<file path="src/rtl/bp_update_ctrl.sv">
// Branch-predictor PHT update controller: clears the table after reset, queues
// resolved-branch reports and applies them read-modify-write, arbitrating the read port with fetch.
module bp_update_ctrl #(
  parameter int IDX_W      = 8,
  parameter int Q_DEPTH    = 4,
  parameter int STARVE_MAX = 4
) (
  input  logic             clock,
  input  logic             reset,
  input  logic             upd_valid,
  input  logic [IDX_W-1:0] upd_index,
  input  logic             upd_taken,
  output logic             upd_ready,
  input  logic             flush,
  input  logic             lkp_valid,
  input  logic [IDX_W-1:0] lkp_index,
  output logic             lkp_grant,
  output logic [IDX_W-1:0] rd_idx,
  input  logic [1:0]       rd_data,
  output logic             pht_we,
  output logic [IDX_W-1:0] pht_widx,
  output logic [1:0]       pht_wdata,
  output logic             init_busy
);

  localparam int PTR_W = (Q_DEPTH > 1) ? $clog2(Q_DEPTH) : 1;
  localparam int CNT_W = $clog2(Q_DEPTH) + 1;
  localparam int SW    = $clog2(STARVE_MAX + 1);

  typedef enum logic [1:0] {INIT, IDLE, READ, WRITE} state_t;

  state_t           state, state_nxt;
  logic [IDX_W-1:0] init_cnt;
  logic [CNT_W-1:0] count, count_nxt;
  logic [PTR_W-1:0] wptr, rptr;
  logic [SW-1:0]    starve_cnt, starve_nxt;
  logic [1:0]       cur_ctr, upd_ctr;

  logic [IDX_W-1:0] q_idx [Q_DEPTH];
  logic             q_tkn [Q_DEPTH];

  logic [IDX_W-1:0] head_idx;
  logic             head_tkn;
  logic             push, pop, flush_act;

  function automatic logic [PTR_W-1:0] ptr_inc(input logic [PTR_W-1:0] p);
    return (p == PTR_W'(Q_DEPTH - 1)) ? '0 : p + 1'b1;
  endfunction

  assign head_idx  = q_idx[rptr];
  assign head_tkn  = q_tkn[rptr];
  assign upd_ready = (state != INIT) && (count < CNT_W'(Q_DEPTH)) && !flush;
  assign push      = upd_valid && upd_ready;
  assign pop       = (state == WRITE);
  assign flush_act = flush && (state != INIT);

  always_comb begin
    upd_ctr = cur_ctr;
    if (head_tkn) begin
      if (cur_ctr != 2'b11) upd_ctr = cur_ctr + 2'd1;
    end else begin
      if (cur_ctr != 2'b00) upd_ctr = cur_ctr - 2'd1;
    end
  end

  always_comb begin
    state_nxt = state;
    init_busy = 1'b0;
    lkp_grant = 1'b0;
    rd_idx    = lkp_index;
    pht_we    = 1'b0;
    pht_widx  = head_idx;
    pht_wdata = upd_ctr;
    case (state)
      INIT: begin
        init_busy = 1'b1;
        pht_we    = 1'b1;
        pht_widx  = init_cnt;
        pht_wdata = 2'b01;
        if (init_cnt == '1) state_nxt = IDLE;
      end
      IDLE: begin
        lkp_grant = lkp_valid;
        // A flushed queue must not start a read of an entry that is being dropped
        if (!flush && (count != '0) &&
            (!lkp_valid || (starve_cnt == SW'(STARVE_MAX))))
          state_nxt = READ;
      end
      READ: begin
        rd_idx    = head_idx;
        state_nxt = flush ? IDLE : WRITE;
      end
      WRITE: begin
        lkp_grant = lkp_valid;
        pht_we    = 1'b1;
        state_nxt = IDLE;
      end
      default: state_nxt = INIT;
    endcase
  end

  always_comb begin
    starve_nxt = starve_cnt;
    if (state == IDLE) begin
      if (state_nxt == READ)
        starve_nxt = '0;
      else if ((count != '0) && lkp_valid && (starve_cnt < SW'(STARVE_MAX)))
        starve_nxt = starve_cnt + 1'b1;
    end
  end

  always_comb begin
    count_nxt = count;
    if (flush_act)
      count_nxt = '0;
    else begin
      case ({push, pop})
        2'b10:   count_nxt = count + 1'b1;
        2'b01:   count_nxt = count - 1'b1;
        default: count_nxt = count;
      endcase
    end
  end

  always_ff @(posedge clock or posedge reset) begin
    if (reset) begin
      state      <= INIT;
      init_cnt   <= '0;
      count      <= '0;
      wptr       <= '0;
      rptr       <= '0;
      starve_cnt <= '0;
      cur_ctr    <= 2'b00;
    end else begin
      state      <= state_nxt;
      count      <= count_nxt;
      starve_cnt <= starve_nxt;
      if (state == INIT) init_cnt <= init_cnt + 1'b1;
      if (state == READ) cur_ctr <= rd_data;
      // Flush drops everything unstarted; a write in progress has already used the head
      if (flush_act)
        rptr <= wptr;
      else if (pop)
        rptr <= ptr_inc(rptr);
      if (push) wptr <= ptr_inc(wptr);
    end
  end

  always_ff @(posedge clock) begin
    if (push) begin
      q_idx[wptr] <= upd_index;
      q_tkn[wptr] <= upd_taken;
    end
  end

endmodule

</file>
<file path="config.mk">
export PLATFORM = ihp-sg13g2
export DESIGN_NAME = bp_update_ctrl
export DESIGN_NICKNAME = d
export VERILOG_FILES = /design/src/rtl/bp_update_ctrl.sv
export SDC_FILE = /design/constraint.sdc
export NUM_CORES = 1
export LEC_CHECK = 0
export BUFFER_PORTS_ARGS = -buffer_cell sg13g2_buf_2
export CORE_AREA = 18 18 119 122
export CTS_CLUSTER_SIZE = 7
export DETAILED_ROUTE_END_ITERATION = 6
export DIE_AREA = 0 0 137 140
export PLACE_DENSITY = 0.77
export SETUP_SLACK_MARGIN = 0.1
export SLEW_MARGIN = 10
export SYNTH_ARGS = -nofsm -noshare
export SYNTH_HDL_FRONTEND = slang
export SYNTH_SLANG_ARGS = --single-unit
</file>
<file path="constraint.sdc">
create_clock -name clock -period 2.9 [get_ports clock]
set_clock_uncertainty 0.15 [all_clocks]
set_input_delay 0.725 -clock clock [delete_from_list [all_inputs] [get_ports clock]]
set_output_delay 0.725 -clock clock [all_outputs]
set_load 0.005 [all_outputs]
</file>
**Word-level counts from Yosys, hierarchy flattened**

Memory sizes are Yosys's and may differ from the RTL's.
Index checks and enable logic that the tools add are counted.

- Bits in writable memories: 36
- Logic and storage cells: 74
- Output and inout port bits: 22
- Memories kept: 2
- Register bits after elaboration: 22
- Bits of input ports: 24

- Equality and inequality tests: 11
- Mux-type cells: 23
- Magnitude comparators: 2
- Add/sub/neg operators: 8
- Reduce and logical (&&, ||, !) cells: 21

Memory list:

| name | words | bits a word | rd ports | clocked after memory_dff | wr ports | RTL line | text |
|---|---|---|---|---|---|---|---|
| q_idx | 4 | 8 | 1 | 0 | 1 | 39 | `logic [IDX_W-1:0] q_idx [Q_DEPTH];` |
| q_tkn | 4 | 1 | 1 | 0 | 1 | 40 | `logic q_tkn [Q_DEPTH];` |

Operators by type and width:

| cell | number |
|---|---|
| 2-bit 2-to-1 mux | 11 |
| 8-bit 2-to-1 mux | 2 |
| 2-bit equality test (second input constant) | 6 |
| 3-bit 2-to-1 mux | 3 |
| 8-bit by 1-bit adder with 8-bit output (second input constant) | 1 |
| 8-bit equality test (second input constant) | 1 |
| 1-bit logical AND | 8 |
| 2-bit case mux with 4 select lines | 1 |
| 2-bit nonzero test | 4 |
| 2-bit by 1-bit adder with 2-bit output (second input constant) | 3 |
| 3-bit by 1-bit adder with 3-bit output (second input constant) | 2 |
| 3-bit less-than comparator (second input constant) | 2 |
| 3-bit case mux with 2 select lines | 1 |
| 3-bit nonzero test | 2 |
| 1-bit 2-to-1 mux | 5 |
| 2-bit by 1-bit equality test with 1-bit output (second input constant) | 2 |
| 2-bit OR reduction | 2 |
| 3-bit equality test (second input constant) | 1 |
| 3-bit by 1-bit subtractor with 3-bit output (second input constant) | 1 |
| 1-bit logical NOT | 2 |
| 2-bit logical NOT | 1 |
| 2-bit != test (second input constant) | 1 |
| 2-bit AND reduction | 1 |
| 2-bit by 1-bit subtractor with 2-bit output (second input constant) | 1 |
| 1-bit logical OR | 1 |

**Logic depth before layout (Yosys ltp)**

Gate-level depths: netlist of the first run.

- Word-level depth: 8
- Gate-level depth with buffers: 9
- Gate-level depth less buffers: 6

**Worst setup path before layout of the first run**

No wires, ideal clock.

- Kind: register to output
- From: register rptr[0]
- To: output port pht_widx[1]
- Arrival time: 1.011 ns
- Data required time: 2.025 ns
- Stages on the path, launching flop included: 5
- Path buffers: 2
- Setup slack: 1.014 ns
- Path through: dfrbpq_1 -> buf_1 -> buf_1 -> mux4_1 -> mux2_1

- Longest elaborated chain between the ends: 2

Ends and longest elaborated chain:

| item | RTL line | text |
|---|---|---|
| from (decl) | 35 | `logic [PTR_W-1:0] wptr, rptr;` |
| from (signal assigned) | 142 | `rptr <= wptr;` |
| from (signal assigned) | 144 | `rptr <= ptr_inc(rptr);` |
| memory read 4 x 8 bit | - |  |
| 8-bit 2-to-1 mux | 74 | `case (state)` |
| to (decl) | 21 | `output logic [IDX_W-1:0] pht_widx,` |

Every way passes these cells.

**Final worst setup path of the first run**

- From: register rptr[0]
- To: output port pht_wdata[0]

- Longest elaborated chain between the ends: 3

Ends and longest elaborated chain:

| item | RTL line | text |
|---|---|---|
| memory read 4 x 1 bit | - |  |
| 2-bit 2-to-1 mux | 59 | `if (head_tkn) begin` |
| 2-bit 2-to-1 mux | 74 |  |
| to (decl) | 22 | `output logic [1:0] pht_wdata,` |

Every way passes these cells.

==> results.sh, run 1 <==
export IMPL_period_share_pct=82.2
export IMPL_antenna_found_initial=0
export IMPL_dp_cells=335
export IMPL_cts_tree="built"
export IMPL_port_buffers=45
export IMPL_critPathKind="reg2out"
export IMPL_finish_utilization_pct=63.3
export IMPL_finalSetupViolations=0
export IMPL_clockBufferDepth=2
export IMPL_drive_gt1_share_pct=18.4
export IMPL_postCtsSetupBuffers=0
export IMPL_whs_ns=0.160
export IMPL_start_kind="flop"
export IMPL_yosys_warnings=1
export IMPL_critPathMaxFanout=8
export IMPL_coreArea_mm2=0.0102
export IMPL_ys_types=30
export IMPL_p_leak_nw=278
export IMPL_synthTopCellsByArea="dfrbpq_1, mux2_1, mux4_1"
export IMPL_syn_cell_area_mm2=0.00544
export IMPL_fin_nets=378
export IMPL_dr_pass1_iters=4
export IMPL_ff2ff_setup_slack_ns=1.03
export IMPL_rows=27
export IMPL_powerDensity_mw_per_mm2=529
export IMPL_arrival_ns=1.51
export IMPL_netlist_instances=251
export IMPL_power_mw=3.43
export IMPL_synth_seq_cells=58
export IMPL_numCtsBuffers=17
export IMPL_track_usage_pct=6.96
export IMPL_max_freq_mhz=419
export IMPL_drt_wl_total_um=9130
export IMPL_numClockSinks=58
export IMPL_dieWidth_um=137
export IMPL_dp_hpwl_um=6960
export IMPL_dieArea_mm2=0.0192
export IMPL_insertion_delay_ns=0.33
export IMPL_fanout_violations=1
export IMPL_synth_top_cell_area_share_pct=52.2
export IMPL_drt_iter0_drc=119
export IMPL_final_hold_viol_count=0
export IMPL_gp_congestion=0.488
export IMPL_initial_utilization_pct=53.1
export IMPL_yosysSeqAreaShare_pct=52.2
export IMPL_hold_buffers=0
export IMPL_num_vias=2082
export IMPL_clkTransAtPathRegs_ns=0.03
export IMPL_timing_slew_headroom_pct=84.8
export IMPL_io_pins=46
export IMPL_grt_pass1_wl_um=14600
export IMPL_avgRoutedWirePerCell_um=25.5
export IMPL_antenna_cells=0
export IMPL_grt_pass1_vias=2233
export IMPL_cts_root_buf="buf_4"
export IMPL_drc=0
export IMPL_violations="max-fanout violations"
export IMPL_chipHeight_um=140
export IMPL_fin_cells=358
export IMPL_cp_required_ns=2.03
export IMPL_htree_num_levels=4
export IMPL_avgViaCountPerCell=5.82
export IMPL_min_path_type="reg2reg"
export IMPL_fin_tns_setup_ns=0
export IMPL_worst_pin_slew_ns=0.381
export IMPL_nWellTaps=0
export IMPL_ctsResizeCount=0
export IMPL_cap_violations=0
export IMPL_maxSlewViolCount=0
export IMPL_fin_crit_ns=2.38
export IMPL_grt_max_degree=17
export IMPL_rsz0062_at_grt="no"
export IMPL_syn_area_per_cell_um2=21.7
export IMPL_crit_path_end_kind="primary output"
export IMPL_status="finished with violations"
export IMPL_synth_largest_area_cell="dfrbpq_1"
export IMPL_ir_worst_vdd_mv=6.97
export IMPL_grt_overflow=0
export IMPL_syn2layout_area_growth_pct=19.0
export IMPL_ant_nets=0
[cells by family after synthesis]
kind of cell	after synthesis	synth area share, %
XOR/XNOR	10	2.67
multiplexers	63	24.3
buffers and inverters	21	4.30
flip-flops	58	52.2
AND/OR/NAND/NOR	67	10.9
AO/OA/AOI/OAI	31	5.47
other	1	0.133
[metal layers]
layer | global-route usage, % | wire length (µm)
Metal2 | 18.6 | 5090
Metal3 | 10.3 | 3930
Metal4 | 0.0989 | 109
Metal5 | 0 | 0
[state kept, by name (all words and copies together), names as in the netlist]
signal and count:
q_tkn 4, cur_ctr 2, wptr 2, count 3
starve_cnt 3, q_idx 32, state 2, rptr 2
init_cnt 8
[stage by stage]
stage | cell area (µm²) | setup slack [ns]
after detailed placement | 6050 | 0.866
final | 6480 | 0.516
after global routing | 6480 | 0.395
after floorplan | 5700 | 1.01
after global placement | 6050 | 0.898
after CTS | 6480 | 0.509
[cell type report]
type	instances	area (µm²)
Tie cell	36	261
Fill cell	497	3760
Multi-Input combinational cell	171	2360
Inverter	6	45.4
Clock inverter	6	32.7
Clock buffer	17	392
Sequential cell	58	2840
Timing Repair Buffer	64	546
[worst max-delay path, stage by stage, from the launching register on]
cell and delay, ns:
dfrbpq_1 0.42, mux4_1 0.39, nand2_1 0.09, nand2_1 0.07, o21ai_1 0.04, nand2_1 0.07, buf_2 0.09
[placed cells by master, fill, tap and decap left out, types with 10 or more instances in the layout]
cell      instances
dfrbpq_1         58
mux2_1           54
buf_2            45
tiehi            36
buf_1            19
o21ai_1          17
buf_8            16
nand3_1          13
nand2_1          13
inv_1            11
nor2_1           10
[synth_stat cells]
library cell   n
a21o_1         1
a21oi_1        8
a221oi_1       1
a22oi_1        4
and2_1         2
and3_1         1
buf_1          9
buf_4          2
buf_8          4
dfrbpq_1      58
inv_1          5
inv_8          1
mux2_1        54
mux4_1         9
nand2_1       13
nand2b_1       8
nand3_1       13
nand3b_1       2
nand4_1        1
nor2_1        10
nor2_2         2
nor2b_1        6
nor3_1         4
nor3_2         1
o21ai_1       17
or2_1          3
or3_1          1
tiehi          1
xnor2_1        9
xor2_1         1
[path summary, 6_finish.rpt]
kind                       cells after the start                     from                   endpoint
setup / recovery                               6      rptr[0]$_DFFE_PP0P_               pht_wdata[0]
max in group asynchronous                      4                    reset  starve_cnt[0]$_DFFE_PP0P_
hold reg to reg                                1  init_cnt[5]$_DFFE_PP0P_    init_cnt[5]$_DFFE_PP0P_
min in group asynchronous                      2                    reset    init_cnt[6]$_DFFE_PP0P_
setup reg to reg                               8       state[0]$_DFF_PP0_      q_idx[3][1]$_DFFE_PP_
hold / removal                                 1  init_cnt[5]$_DFFE_PP0P_    init_cnt[5]$_DFFE_PP0P_
[power breakdown]
part,switching [mW],internal (mW)
logic,0.400,0.585
registers,0.194,1.59
clock network,0.234,0.421
Power figures use the tool's default switching activity.
==> run 2: changes to the inputs <==
==> constraint.sdc (replaced) <==
create_clock -name clock -period 2.4 [get_ports clock]
set_clock_uncertainty 0.15 [all_clocks]
set_input_delay 0.6 -clock clock [delete_from_list [all_inputs] [get_ports clock]]
set_output_delay 0.6 -clock clock [all_outputs]
set_load 0.005 [all_outputs]
==> run 2 against run 1 <==
Effect of this change:
- the run still ends with max-fanout violations unresolved
- sequential share of layout area about the same
- first-iteration DRC count decreased by 19%
- critical path depth decreased by 2
- worst setup slack got worse by 0.31 ns
- clock power increased by 21%
- non-clock buffer count decreased by 2
- flip-flop and latch count unchanged
- largest cell class unchanged
==> results.sh, run 2 (synthesis gave the netlist of run 1 again) <==
export IMPL_status="finished with violations"
export IMPL_violations="max-fanout violations"
export IMPL_start_kind="flop"
export IMPL_drc=0
export IMPL_grt_pass1_wl_um=14300
export IMPL_timing_slew_headroom_pct=88.5
export IMPL_antenna_cells=0
export IMPL_cts_tree="built"
export IMPL_grt_max_degree=17
export IMPL_coreArea_mm2=0.0102
export IMPL_cp_required_ns=1.65
export IMPL_period_share_pct=91.2
export IMPL_cts_root_buf="buf_4"
export IMPL_fin_cells=356
export IMPL_nWellTaps=0
export IMPL_gp_congestion=0.494
export IMPL_critPathMaxFanout=8
export IMPL_critPathKind="reg2out"
export IMPL_io_pins=46
export IMPL_chipHeight_um=140
export IMPL_grt_overflow=0
export IMPL_htree_num_levels=4
export IMPL_hold_buffers=0
export IMPL_powerDensity_mw_per_mm2=640
export IMPL_numClockSinks=58
export IMPL_power_mw=4.15
export IMPL_cap_violations=0
export IMPL_switchingPower_uw=999
export IMPL_worst_pin_slew_ns=0.290
export IMPL_final_hold_viol_count=0
export IMPL_p_seq_share_pct=52.2
export IMPL_arrival_ns=1.44
export IMPL_rows=27
export IMPL_num_vias=2096
export IMPL_antenna_found_initial=0
export IMPL_wl_metal4_um=84
export IMPL_initial_utilization_pct=53.1
export IMPL_min_path_type="reg2reg"
export IMPL_rsz0062_at_grt="no"
export IMPL_syn2layout_area_growth_pct=19.0
export IMPL_ir_worst_vdd_mv=4.26
export IMPL_maxSlewViolCount=0
export IMPL_reg_top3="q_idx x32, init_cnt x8, q_tkn x4"
export IMPL_clockBufferDepth=2
export IMPL_insertion_delay_ns=0.33
export IMPL_avgRoutedWirePerCell_um=25.3
export IMPL_drt_wl_total_um=9000
export IMPL_dp_cells=333
export IMPL_dr_pass1_iters=4
export IMPL_fin_nets=376
export IMPL_numCtsBuffers=17
export IMPL_drt_iter0_drc=96
export IMPL_drive_gt1_share_pct=19.7
export IMPL_dieArea_mm2=0.0192
export IMPL_metal3_length_um=3920
export IMPL_track_usage_pct=6.80
export IMPL_clkTransAtPathRegs_ns=0.03
export IMPL_layout_setup_ws_ns=0.211
export IMPL_p_comb_share_pct=28.7
export IMPL_dieWidth_um=137
export IMPL_p_clk_share_pct=19.1
export IMPL_fin_crit_ns=2.19
export IMPL_p_leak_nw=282
export IMPL_fanout_violations=1
export IMPL_fin_tns_setup_ns=0
export IMPL_grt_pass1_vias=2236
export IMPL_port_buffers=45
export IMPL_final_cell_mix="dfrbpq_1, mux2_1, buf_2, tiehi, o21ai_1"
export IMPL_dp_hpwl_um=6960
export IMPL_ant_nets=0
export IMPL_internal_power_mw=3.15
export IMPL_crit_path_end_kind="primary output"
export IMPL_finish_utilization_pct=63.2
export IMPL_drt_metal2_wl_um=5000
export IMPL_max_flop_register="q_idx"
export IMPL_finalSetupViolations=0
export IMPL_largest_reg_flops=32
export IMPL_max_freq_mhz=457
export IMPL_sw_frac_of_total_pct=24.1
export IMPL_avgViaCountPerCell=5.89
export IMPL_preCtsSetupSlack_ns=0.504
export IMPL_mostFrequentLayoutCell="dfrbpq_1"
[run 2: changes by cell type in the layout (fill, tap and decap cells not counted)]
| cell | previous run | this run |
|---|---|---|
| buf_1 | 19 | 13 |
| buf_2 | 45 | 48 |
| buf_4 | 1 | 2 |
[run 2: per-layer routing]
layer / up-vias / part of all wire, % / global-route usage (%)
Metal5: - / 0.022 / 0
Metal4: 2 / 0.93 / 0
Metal3: 20 / 44 / 10.5
Metal2: 951 / 56 / 17.7
Metal1: 1123 / - / -
[run 2: final timing paths]
check	startpoint	to	slack, ns	cells after the start
max in group asynchronous	reset	init_cnt[4]$_DFFE_PP0P_	1.19	4
worst min register to register	init_cnt[7]$_DFFE_PP0P_	init_cnt[7]$_DFFE_PP0P_	0.14	1
worst min-delay path	init_cnt[7]$_DFFE_PP0P_	init_cnt[7]$_DFFE_PP0P_	0.14	1
worst max register to register	state[0]$_DFF_PP0_	q_idx[0][5]$_DFFE_PP_	0.56	8
min in group asynchronous	reset	rptr[0]$_DFFE_PP0P_	0.48	2
worst max-delay path	rptr[0]$_DFFE_PP0P_	rd_idx[6]	0.21	4
[run 2: cell type report]
| cell class | instances | area [µm²] |
|---|---|---|
| multi-input combinational | 171 | 2360 |
| clock inverter | 6 | 32.7 |
| inverter | 6 | 45.4 |
| sequential | 58 | 2840 |
| tie | 36 | 261 |
| clock buffer | 17 | 392 |
| fill | 483 | 3760 |
| timing repair buffer | 62 | 544 |
[run 2: repair_timing]
| item | CTS | global route |
|---|---|---|
| hold endpoints to repair | 0 | 0 |
| setup buffers | 0 | 0 |
| setup endpoints to repair | 0 | 5 |
| resized for setup | 0 | 1 |
[run 2: power groups by stage]
stage | combinational, mW | clock (mW) | sequential (mW)
global route | 1.31 | 0.846 | 2.21
detailed placement | 1.19 | 0 | 2.18
floorplan | 0.943 | 0 | 2.07
CTS | 1.20 | 0.800 | 2.17
finish | 1.19 | 0.791 | 2.16
global placement | 1.17 | 0 | 2.16
[run 2: worst max-delay path: stages, from the launching register on]
cell      delay [ns]
dfrbpq_1        0.36
buf_4           0.23
mux4_1          0.30
mux2_1          0.14
buf_2           0.08
[run 2: metrics by stage]
stage               hold slack [ns]  area (µm²)
floorplan                     0.120        5700
global placement              0.131        6050
detailed placement            0.136        6050
CTS                           0.145        6470
global route                  0.157        6480
finish                        0.140        6480
